**src/rtl/bpsk_stim_gen.sv**
```systemverilog
// BPSK test-signal source: phase accumulator -> cosine LUT port -> symbol sign, with preamble and PRBS15 payload.
// Optional `BPSK_STIM_DIFF_EN: differential encoding of payload bits (tx = tx_prev ^ prbs).
`ifndef FIXDT_24_WIDTH
`define FIXDT_24_WIDTH 24
`endif
`ifndef CARRIER_SAMPLES_PER_PERIOD
`define CARRIER_SAMPLES_PER_PERIOD 8192
`endif

module bpsk_stim_gen #(
  parameter int          DATA_WIDTH    = `FIXDT_24_WIDTH,
  parameter int          PHASE_WIDTH   = $clog2(`CARRIER_SAMPLES_PER_PERIOD),
  parameter int          SPS_WIDTH     = 16,
  parameter int          NSYM_WIDTH    = 16,
  parameter int          PREAMBLE_SYMS = 32,
  parameter logic [14:0] LFSR_SEED     = 15'h7ACE,
  parameter int          LUT_LATENCY   = 1
) (
  input  logic                         clk,
  input  logic                         rst_n,
  input  logic                         en,
  input  logic                         start,
  input  logic                         abort,
  input  logic [PHASE_WIDTH-1:0]       cfg_phase0,
  input  logic [PHASE_WIDTH-1:0]       cfg_step,
  input  logic [SPS_WIDTH-1:0]         cfg_sps,
  input  logic [NSYM_WIDTH-1:0]        cfg_nsym,
  output logic [PHASE_WIDTH-1:0]       lu_angle,
  input  logic signed [DATA_WIDTH-1:0] lut_cos,
  output logic signed [DATA_WIDTH-1:0] sample_out,
  output logic                         sample_valid,
  output logic                         sym_out,
  output logic                         busy,
  output logic                         done
);
  localparam int PRE_W = (PREAMBLE_SYMS > 1) ? $clog2(PREAMBLE_SYMS) : 1;
  localparam logic signed [DATA_WIDTH-1:0] S_MIN = {1'b1, {(DATA_WIDTH-1){1'b0}}};
  localparam logic signed [DATA_WIDTH-1:0] S_MAX = {1'b0, {(DATA_WIDTH-1){1'b1}}};

  typedef enum logic [2:0] {S_IDLE, S_PRE, S_PAY, S_DRAIN, S_DONE} state_t;
  state_t state_reg, state_next;

  logic [PHASE_WIDTH-1:0]       acc_reg, step_reg;
  logic [SPS_WIDTH-1:0]         sps_reg, cnt_reg, sps_eff;
  logic [NSYM_WIDTH-1:0]        pay_left_reg;
  logic                         pay_zero_reg;
  logic [PRE_W-1:0]             pre_left_reg;
  logic                         pre_sym_reg;
  logic [14:0]                  lfsr_reg;
  logic [LUT_LATENCY-1:0]       vld_sr, sym_sr;
  logic                         active, sym_end, sym_cur, pay_sym, start_ok;
  logic signed [DATA_WIDTH-1:0] neg_cos;
  logic signed [DATA_WIDTH-1:0] sample_reg;
  logic                         valid_reg, sym_out_reg;

  assign sps_eff  = (cfg_sps == '0) ? SPS_WIDTH'(1) : cfg_sps;
  assign active   = en && (state_reg == S_PRE || state_reg == S_PAY);
  assign sym_end  = (cnt_reg == '0);
  assign start_ok = en && start && (state_reg == S_IDLE);

`ifdef BPSK_STIM_DIFF_EN
  logic tx_prev_reg;
  assign pay_sym = tx_prev_reg ^ lfsr_reg[14];
  // Encoder history starts from the last preamble symbol (alternation starting at 1).
  always_ff @(posedge clk) begin
    if (!rst_n)
      tx_prev_reg <= 1'b0;
    else if (start_ok && !abort)
      tx_prev_reg <= 1'(PREAMBLE_SYMS % 2);
    else if (active && !abort && state_reg == S_PAY && sym_end)
      tx_prev_reg <= pay_sym;
  end
`else
  assign pay_sym = lfsr_reg[14];
`endif

  assign sym_cur = (state_reg == S_PRE) ? pre_sym_reg : pay_sym;

  always_ff @(posedge clk) begin
    if (!rst_n) state_reg <= S_IDLE;
    else        state_reg <= state_next;
  end

  always_comb begin
    state_next = state_reg;
    case (state_reg)
      S_IDLE:  if (start_ok)
                 state_next = (PREAMBLE_SYMS > 0) ? S_PRE :
                              ((cfg_nsym != '0) ? S_PAY : S_DRAIN);
      S_PRE:   if (active && sym_end && pre_left_reg == '0)
                 state_next = pay_zero_reg ? S_DRAIN : S_PAY;
      S_PAY:   if (active && sym_end && pay_left_reg == '0)
                 state_next = S_DRAIN;
      // Hold off done until the last tagged sample has left the delay line.
      S_DRAIN: if (en && vld_sr == '0) state_next = S_DONE;
      S_DONE:  if (en) state_next = S_IDLE;
      default: state_next = S_IDLE;
    endcase
    if (abort) state_next = S_IDLE;
  end

  always_ff @(posedge clk) begin
    if (!rst_n) begin
      acc_reg      <= '0;
      step_reg     <= '0;
      sps_reg      <= SPS_WIDTH'(1);
      cnt_reg      <= '0;
      pay_left_reg <= '0;
      pay_zero_reg <= 1'b1;
      pre_left_reg <= '0;
      pre_sym_reg  <= 1'b1;
      lfsr_reg     <= LFSR_SEED;
    end else if (start_ok && !abort) begin
      acc_reg      <= cfg_phase0;
      step_reg     <= cfg_step;
      sps_reg      <= sps_eff;
      cnt_reg      <= sps_eff - 1'b1;
      pay_left_reg <= cfg_nsym - 1'b1;
      pay_zero_reg <= (cfg_nsym == '0);
      pre_left_reg <= PRE_W'(PREAMBLE_SYMS - 1);
      pre_sym_reg  <= 1'b1;
      lfsr_reg     <= LFSR_SEED;
    end else if (active && !abort) begin
      acc_reg <= acc_reg + step_reg;
      if (sym_end) begin
        cnt_reg <= sps_reg - 1'b1;
        if (state_reg == S_PRE) begin
          pre_left_reg <= pre_left_reg - 1'b1;
          pre_sym_reg  <= ~pre_sym_reg;
        end else begin
          pay_left_reg <= pay_left_reg - 1'b1;
          lfsr_reg     <= {lfsr_reg[13:0], lfsr_reg[14] ^ lfsr_reg[13]};
        end
      end else begin
        cnt_reg <= cnt_reg - 1'b1;
      end
    end
  end

  // Tag line assumes the LUT read port shares this clock enable, so both freeze together.
  always_ff @(posedge clk) begin
    if (!rst_n || abort) begin
      vld_sr <= '0;
      sym_sr <= '0;
    end else if (en) begin
      vld_sr <= (vld_sr << 1) | LUT_LATENCY'(active);
      sym_sr <= (sym_sr << 1) | LUT_LATENCY'(sym_cur);
    end
  end

  assign neg_cos = (lut_cos == S_MIN) ? S_MAX : -lut_cos;

  always_ff @(posedge clk) begin
    if (!rst_n) begin
      sample_reg  <= '0;
      valid_reg   <= 1'b0;
      sym_out_reg <= 1'b0;
    end else if (abort || !en) begin
      valid_reg <= 1'b0;
    end else begin
      valid_reg <= vld_sr[LUT_LATENCY-1];
      if (vld_sr[LUT_LATENCY-1]) begin
        sample_reg  <= sym_sr[LUT_LATENCY-1] ? neg_cos : lut_cos;
        sym_out_reg <= sym_sr[LUT_LATENCY-1];
      end
    end
  end

  assign lu_angle     = acc_reg;
  assign sample_out   = sample_reg;
  assign sample_valid = valid_reg;
  assign sym_out      = sym_out_reg;
  assign busy         = (state_reg != S_IDLE);
  assign done         = (state_reg == S_DONE);
endmodule

```
**config.mk**
```make
export PLATFORM = ihp-sg13g2
export DESIGN_NAME = bpsk_stim_gen
export DESIGN_NICKNAME = d
export VERILOG_FILES = /design/src/rtl/bpsk_stim_gen.sv
export SDC_FILE = /design/constraint.sdc
export NUM_CORES = 1
export LEC_CHECK = 0
export BUFFER_PORTS_ARGS = -buffer_cell sg13g2_buf_4
export CAP_MARGIN = 30
export CORE_ASPECT_RATIO = 0.7
export CORE_MARGIN = 20
export CORE_UTILIZATION = 44
export DETAILED_ROUTE_END_ITERATION = 6
export GPL_ROUTABILITY_DRIVEN = 1
export RECOVER_POWER = 50
export SLEW_MARGIN = 25
export SYNTH_ARGS = -nofsm -noshare
export SYNTH_HDL_FRONTEND = slang
export SYNTH_SLANG_ARGS = --single-unit
```
**constraint.sdc**
```tcl
create_clock -name clk -period 2.25 [get_ports clk]
set_input_delay 0.225 -clock clk [delete_from_list [all_inputs] [get_ports clk]]
set_output_delay 0.225 -clock clk [all_outputs]
set_load 0.03 [all_outputs]
```
After elaboration in Yosys (flattened, before gate mapping)
Index checks and enable logic that the tools add are counted.
{"block": "word_totals", "out_inout_bits": 41, "ff_bits": 127, "wordCells": 98}
{"block": "classes", "n_eq_ne": 11, "n_bitwise": 6, "n_reduce_logical": 34, "add_sub_neg": 8, "muxes": 24}
{"operator": "2-to-1 mux 16 bit", "count": 8}
{"operator": "subtractor 16 x 1 -> 16 bit, second input constant", "count": 5}
{"operator": "logical NOT 16 bit", "count": 4}
{"operator": "2-to-1 mux 24 bit", "count": 2}
{"operator": "2-to-1 mux 13 bit", "count": 2}
{"operator": "equality test 24 bit, second input constant", "count": 1}
{"operator": "negator 24 bit", "count": 1}
{"operator": "2-to-1 mux 5 bit", "count": 4}
{"operator": "2-to-1 mux 3 bit", "count": 5}
{"operator": "one-hot mux 3 bit (5 select lines)", "count": 1}
{"operator": "adder 13 bit", "count": 1}
{"operator": "AND reduction 3 bit", "count": 4}
{"operator": "logical AND 1 bit", "count": 9}
{"operator": "equality test 3 x 2 -> 1 bit, second input constant", "count": 2}
{"operator": "inequality test 2 x 1 -> 1 bit, second input constant", "count": 3}
{"operator": "inequality test 2 bit, second input constant", "count": 3}
{"operator": "nonzero test 2 bit", "count": 3}
{"operator": "OR reduction 2 bit", "count": 3}
{"operator": "logical NOT 5 bit", "count": 1}
{"operator": "inverter 1 bit", "count": 5}
{"operator": "AND reduction 5 bit", "count": 1}
{"operator": "subtractor 5 x 1 -> 5 bit, second input constant", "count": 1}
{"operator": "equality test 3 x 1 -> 1 bit, second input constant", "count": 1}
{"operator": "equality test 3 bit, second input constant", "count": 1}
{"operator": "7 further kinds", "count": 12}

Depth between registers and ports, before layout
Gate-level depths: netlist of run 1.
{"block": "depth", "ltp_word": 7, "depth_mapped": 14, "ltp_nobuf": 10}

Worst setup path after synthesis of run 1
OpenSTA, ideal clock, no wires.
{"block": "synth_path", "path_type": "input port to flip-flop", "startpoint": "input lut_cos[0]", "endpoint": "register sample_reg[10] (netlist: sample_out[10])", "arrival_time_ns": 1.718, "t_required_ns": 2.122, "path_slack_ns": 0.404, "cell_stages": 13, "setup_time_ns": 0.128, "cell_sequence": "nor4_2 > nand4_1 > or2_1 > or3_1 > or4_1 > buf_4 > nor4_2 > nor2b_2 > nand3_1 > and2_1 > buf_4 > buf_8 > a22oi_1"}
{"block": "synth_via", "elab_chain_len": 3, "word_cells_on_any_way": 4, "cone_classes": "1 x add/sub; 1 x eq/ne; 2 x mux"}
{"item": "start, declared", "line": "29", "text": "input logic signed [DATA_WIDTH-1:0] lut_cos,"}
{"item": "negator 24 bit / equality test 24 bit (equally long branches)", "line": "151", "text": "assign neg_cos = (lut_cos == S_MIN) ? S_MAX : -lut_cos;"}
{"item": "2-to-1 mux 24 bit (*)", "line": "151"}
{"item": "2-to-1 mux 24 bit (*)", "line": "163", "text": "sample_reg <= sym_sr[LUT_LATENCY-1] ? neg_cos : lut_cos;"}
{"item": "end signal, assigned", "line": "163"}
{"item": "end, declared", "line": "53", "text": "logic signed [DATA_WIDTH-1:0] sample_reg;"}
Every way passes the cells marked *; elsewhere a longest branch is shown, timed or not.
A chain may end at the register's enable or synchronous reset.

Worst setup path in the final report of run 1
{"block": "layout_path", "startpoint": "register state_reg[0]", "endpoint": "register pay_left_reg[12]"}
{"block": "layout_via", "elab_chain_len": 6, "word_cells_on_any_way": 13, "cone_classes": "3 x eq/ne; 1 x mux; 9 x reduce/logical"}
{"item": "start, declared", "line": "41", "text": "state_t state_reg, state_next;"}
{"item": "start signal, assigned", "line": "81", "text": "else state_reg <= state_next;"}
{"item": "equality test 3 x 1 -> 1 bit / equality test 3 x 2 -> 1 bit (equally long branches)", "line": "57, 127"}
{"item": "logical OR 1 bit", "line": "57", "text": "assign active = en && (state_reg == S_PRE || state_reg == S_PAY);"}
{"item": "logical AND 1 bit", "line": "57"}
{"item": "logical AND 1 bit", "line": "123", "text": "end else if (active && !abort) begin"}
{"item": "nonzero test 2 bit (no source line)"}
{"item": "AND reduction 3 bit (no source line)"}
{"item": "end signal, assigned", "line": "118", "text": "pay_left_reg <= cfg_nsym - 1'b1;"}
{"item": "end signal, assigned", "line": "131", "text": "pay_left_reg <= pay_left_reg - 1'b1;"}
{"item": "end, declared", "line": "45", "text": "logic [NSYM_WIDTH-1:0] pay_left_reg;"}
Several ways; a longest one is shown, not always the timed one.

==> results of run 1 <==
placed cells by master, fill, tap and decap left out, types with 7 or more instances in the layout:
cell and instances:
nor2b_1 12, nor4_1 11, buf_8 33, xnor2_1 53, buf_1 123, a21oi_1 113, a22oi_1 18, nor3_1 47
tiehi 127, buf_4 86, nand2_1 131, nand4_1 7, xor2_1 33, buf_16 16, and2_1 24, or2_1 14
mux2_1 13, o21ai_1 65, a21o_1 9, nand3_1 35, dfrbpq_1 127, a221oi_1 9, nand2b_1 12, inv_1 29
nor2_1 94
worst max-delay path, stage by stage, from the launching register on:
cell and delay, ns:
dfrbpq_1 0.22, nor3_1 0.19, nand3_1 0.27, buf_1 0.20, mux2_1 0.21, o21ai_1 0.15, or2_1 0.23, buf_1 0.13
nor2_1 0.10, xnor2_1 0.11, mux2_1 0.11, nor2_1 0.03
what timing repair did:
| item | CTS | global route |
|---|---|---|
| setup buffers | 0 | 2 |
| hold buffers | 0 | 1 |
| hold endpoints to repair | 0 | 1 |
| setup endpoints to repair | 0 | 5 |
power breakdown:
part | switching (W) | internal (W)
Combinational | 0.000367 | 0.000286
Clock | 0.000838 | 0.00210
Sequential | 0.0000497 | 0.00314
worst paths after layout:
path | from | end | slack, ns | cells past startpoint
min | cfg_step[12] | step_reg[12] | 0.03 | 3
max reg2reg | state_reg[0] | pay_left_reg[12] | 0.18 | 11
min reg2reg | sample_out[8] | sample_out[8] | 0.29 | 2
max | state_reg[0] | pay_left_reg[12] | 0.18 | 11
stage by stage:
step	worst slack (ns)	std cells	power [W]	hold WS [ns]
6_report	0.1765	1260	0.006780	0.03466
5_1_grt	0.003032	1260	0.007012	0.005641
4_1_cts	0.1507	1257	0.006831	0.007246
3_5_place_dp	0.05055	1207	0.003864	0.2851
3_3_place_gp	0.1593	1207	0.003860	0.2808
2_1_floorplan	0.4041	1069	0.003632	0.2713
routing by layer:
layer | vias up | global-route usage [%]
Metal5 | - | 0
Metal4 | 0 | 0
Metal2 | 3033 | 19.57
Metal1 | 3796 | -
Metal3 | 68 | 13.74
layout make-up:
cell class / count / area [um2] / area share (%)
Sequential cell: 127 / 6222 / 34.75
Timing Repair Buffer: 212 / 2175 / 12.15
Inverter: 28 / 152.4 / 0.8512
Multi-Input combinational cell: 716 / 6926 / 38.68
Clock inverter: 1 / 5.443 / 0.03040
Clock buffer: 49 / 1504 / 8.400
Tie cell: 127 / 921.7 / 5.147
logic make-up after synthesis:
group	count (synthesis)	share of synthesized area [%]
multiplexers	14	1.969
AND/OR/NAND/NOR	402	24.17
XOR/XNOR	86	8.973
buffers and inverters	99	5.347
other	1	0.05217
flip-flops	127	44.72
AO/OA/AOI/OAI	214	14.77
==> metrics.yaml, run 1 <==
synth:
  ys_ff_latch: 127
  ys.flop_type: "dfrbpq_1"
  ys_seq_area_share_pct: 44.72
  syn-cell-area_um2: 13910
  ys_warn_count: 1
  yosys.area.top_type: "dfrbpq_1"
  synth_area_per_cell_um2: 14.75
  netlist_top_cells_area: "dfrbpq_1 45%, a21oi_1 7.4%, nand2_1 6.8%"
  synth_cell_types: 34
  yosys-top-cells-count: "131 x nand2_1, 127 x dfrbpq_1, 113 x a21oi_1"
  synth_most_common_cell: "nand2_1"
  syn-instance-count: 943
  synth_top_area_share_pct: 44.72
worst_setup_path:
  required_ns: 2.49
  arrival_ns: 2.32
  crit_fanout: 8
  crit_path_end_kind: "flop"
  cp-start-kind: "flop"
  path_class: "flop to flop"
routing:
  detail-route-antenna-nets: 0
  drc_errors: 0
  wl_um: 29170
  post_drt_wl_per_cell_um: 23.15
  wl_metal3_um: 13300
  drt-initial-drc-count: 241
  firstDrtPassIters: 4
  viasPerCell: 5.474
  topRoutingLayerUsed: "Metal4"
  wl_metal4_um: 259
  drt-metal2-wl_um: 15620
  vias: 6897
cts:
  clkTransAtPathRegs_ns: 0.02
  numClockSinks: 127
  cts_resized: 0
  clk_latency_ns: 0.36
  cts_made_buffers: 49
  cts_tree: "done"
  cts_root_buffer: "buf_8"
  cts_buffer_depth: 3
  h-tree-depth: 5
placed_design:
  routabilityCongestion: 0.5150
  place_area_um2: 16690
  portBuffers: 127
  hpwlAfterDp_um: 23400
hold_path:
  hp-class: "input port to flop"
grt:
  grt_max_degree: 17
  grt.overflow.total: 0
  antenna_found_initial: 0
  grt_pass1_vias: 7175
  grtUsageTotal_pct: 8.172
  grt_pass1_wl_um: 46410
floorplanning:
  design.die.area_um2: 47670
  initial_utilization_pct: 45.65
  core-area_um2: 30470
  n_tap_cell: 0
  rows: 38
  io_pins: 128
  die_h_um: 188.8
  die_w_um: 252.5
final_layout:
  design_area_um2: 17910
  nNetsFinal: 1348
  syn2layout_area_growth_pct: 28.70
  drive_gt1_share_pct: 10.95
  fin_util_pct: 58.76
  nFillCells: 1711
  n_antenna_cell: 0
  largest_reg_flops: 24
timing:
  fanout_violations: 1
  worst_pin_slew_ns: 0.2931
  final_hold_viol_count: 0
  slew_violations: 0
  setup_viol: 0
  clock-skew-final_ns: 0.003879
  period_needed_ns: 2.074
  max_freq_mhz: 482.3
  max_slew_margin_pct: 88.31
  rsz0062_at_grt: "false"
  min_period_over_period_pct: 92.16
  fin_setup_tns_ns: 0
pwr:
  power.leakage_nw: 879.0
  ir_drop_mv: 11.99
  p_per_area_nw_per_um2: 378.7
run_status:
  status: "finished, violations left"
  violations: "fanout limit"
job:
  timing.max_cap.violations: 0
Note: power is estimated with default switching activity, not from simulation.
==> run 2: changes to the inputs <==
Settings changed: REMOVE_ABC_BUFFERS from default to 1.
==> metrics.yaml, run 2 (synthesis results as in run 1) <==
run_status:
  status: "finished, violations left"  # unchanged
  violations: "fanout limit"  # unchanged
timing:
  max_slew_margin_pct: 87.16  # was 88.31%
  clock-skew-final_ns: 0.008346  # was 0.003879 ns
  final_hold_viol_count: 0  # unchanged
  fanout_violations: 1  # unchanged
  min_period_over_period_pct: 89.88  # was 92.16%
  holdWs_ns: 0.03572  # was 0.03466 ns
  worst_pin_slew_ns: 0.3219  # was 0.2931 ns
  max_freq_mhz: 494.5  # was 482.3 MHz
  period_needed_ns: 2.022  # was 2.074 ns
  fin_ws_ns: 0.2277  # was 0.1765 ns
  slew_violations: 0  # unchanged
  setup_viol: 0  # unchanged
  rsz0062_at_grt: "false"  # unchanged
  fin_setup_tns_ns: 0  # unchanged
floorplanning:
  io_pins: 128  # unchanged
  die_w_um: 252.5  # unchanged
  core-area_um2: 30470  # unchanged
  die_h_um: 188.8  # unchanged
  design.die.area_um2: 47670  # unchanged
  rows: 38  # unchanged
  initial_utilization_pct: 45.65  # unchanged
  n_tap_cell: 0  # unchanged
cts:
  cts_tree: "done"  # unchanged
  cts_resized: 0  # unchanged
  cts_made_buffers: 49  # unchanged
  h-tree-depth: 5  # unchanged
  clk_latency_ns: 0.36  # about the same
  holdBufCountCts: 0  # unchanged
  cts_root_buffer: "buf_8"  # unchanged
  numClockSinks: 127  # unchanged
  cts_setup_buffers: 0  # unchanged
  clkTransAtPathRegs_ns: 0.03  # was 0.02 ns
  cts_buffer_depth: 3  # unchanged
hold_path:
  min_to: "step_reg[7]"  # was step_reg[12]
  hp-class: "input port to flop"  # unchanged
  hold_path_depth: 3  # unchanged
  holdCritStartpoint: "cfg_step[7]"  # was cfg_step[12]
pwr:
  p_per_area_nw_per_um2: 381.5  # was 378.7 nW/um2
  power.leakage_nw: 887.1  # was 879.0 nW
  ir_drop_mv: 5.676  # was 11.99 mV
placed_design:
  hpwlAfterDp_um: 22970  # was 23,400 um
  routabilityCongestion: 0.5295  # was 0.5150
  place_area_um2: 16660  # was 16,690 um2
  portBuffers: 127  # unchanged
  post-place-ws_ns: 0.09836  # was 0.05055 ns
worst_setup_path:
  cp-start-kind: "flop"  # unchanged
  rrSetupSlack_ns: 0.23  # was 0.18 ns
  required_ns: 2.50  # was 2.49 ns
  crit_path_end_kind: "flop"  # unchanged
  worstSetupStartpoint: "cnt_reg[13]"  # was state_reg[0]
  r2r-end: "cnt_reg[9]"  # was pay_left_reg[12]
  rr_worst_depth: 12  # was 11
  arrival_ns: 2.27  # was 2.32 ns
  path_class: "flop to flop"  # unchanged
  crit_fanout: 8  # unchanged
  rr_startpoint: "cnt_reg[13]"  # was state_reg[0]
routing:
  drc_errors: 0  # unchanged
  post_drt_wl_per_cell_um: 23.28  # was 23.15 um
  detail-route-antenna-nets: 0  # unchanged
  vias: 6945  # was 6,897
  wl_um: 29170  # about the same
  firstDrtPassIters: 4  # unchanged
  drt-metal2-wl_um: 14480  # was 15,620 um
  wl_metal4_um: 352  # was 259 um
  wl_metal3_um: 14340  # was 13,300 um
  viasPerCell: 5.543  # was 5.474
  drt-initial-drc-count: 315  # was 241
grt:
  grt.overflow.total: 0  # unchanged
  antenna_found_initial: 0  # unchanged
  grt_pass1_wl_um: 46530  # was 46,410 um
  grt_max_degree: 17  # unchanged
  grt_pass1_vias: 7434  # was 7,175
  grtUsageTotal_pct: 8.136  # was 8.172%
final_layout:
  syn2layout_area_growth_pct: 28.25  # was 28.70%
  layout_commonest_cell: "nand2_1"  # unchanged
  design_area_um2: 17840  # was 17,910 um2
  largest_reg_flops: 24  # unchanged
  mostFrequentLayoutCells: "131 x nand2_1, 127 x dfrbpq_1, 127 x tiehi"  # unchanged
  fin_util_pct: 58.55  # was 58.76%
  nNetsFinal: 1341  # was 1,348
  drive_gt1_share_pct: 11.09  # was 10.95%
  n_antenna_cell: 0  # unchanged
job:
  timing.max_cap.violations: 0  # unchanged
[run 2: changes by cell type in the layout (fill, tap and decap cells not counted)]
cell           change
buf_4              -1
nor2b_1            -1
buf_1              -8
nor4_2             -1
buf_2              +2
dlygate4sd2_1      +1
nor2b_2            +1
dlygate4sd3_1      -1
nor4_1             +1
[run 2: where the power goes]
group	total [W]	internal, W	switching, W
Clock	0.00297	0.00210	0.000868
Sequential	0.00318	0.00314	0.0000492
Combinational	0.000650	0.000284	0.000366
[run 2: critical path: stages, from the launching register on]
cell and delay, ns:
dfrbpq_1 0.20, nor4_1 0.21, and4_1 0.29, buf_2 0.18, buf_2 0.16, a21oi_1 0.08, o21ai_1 0.15, a221oi_1 0.11
nor2b_1 0.13, nor2b_1 0.10, xor2_1 0.11, a21oi_1 0.09, and2_1 0.10
[run 2: routing by layer]
layer | GRT usage (%) | share of wire [%] | vias to the layer above
Metal2 | 18.43 | 50 | 3102
Metal5 | 0 | 0 | -
Metal1 | - | - | 3779
Metal4 | 0.03662 | 1.2 | 0
Metal3 | 14.47 | 49 | 64
[run 2: metrics by stage]
step / std cells / total power [W]
3_5_place_dp: 1203 / 0.003862
5_1_grt: 1253 / 0.007040
3_3_place_gp: 1203 / 0.003860
6_report: 1253 / 0.006808
4_1_cts: 1253 / 0.006849
2_1_floorplan: 998 / 0.003597
[run 2: area by class of cell]
type | instances | area (um2)
Inverter | 28 | 152.4
Timing Repair Buffer | 205 | 2119
Clock inverter | 1 | 5.443
Fill cell | 1691 | 12630
Multi-Input combinational cell | 716 | 6918
Sequential cell | 127 | 6222
Clock buffer | 49 | 1504
Tie cell | 127 | 921.7
[run 2: worst max-delay path by stage]
stage                        to  slack [ns]  depth (start not counted)
6_report             cnt_reg[9]        0.23                         12
5_1_grt        pay_left_reg[14]        0.03                         11
2_1_floorplan       cnt_reg[15]       -1.29                          8
4_1_cts        pay_left_reg[14]        0.21                         11
3_3_place_gp      sample_out[0]        0.14                         12
3_5_place_dp      sample_out[0]         0.1                         12
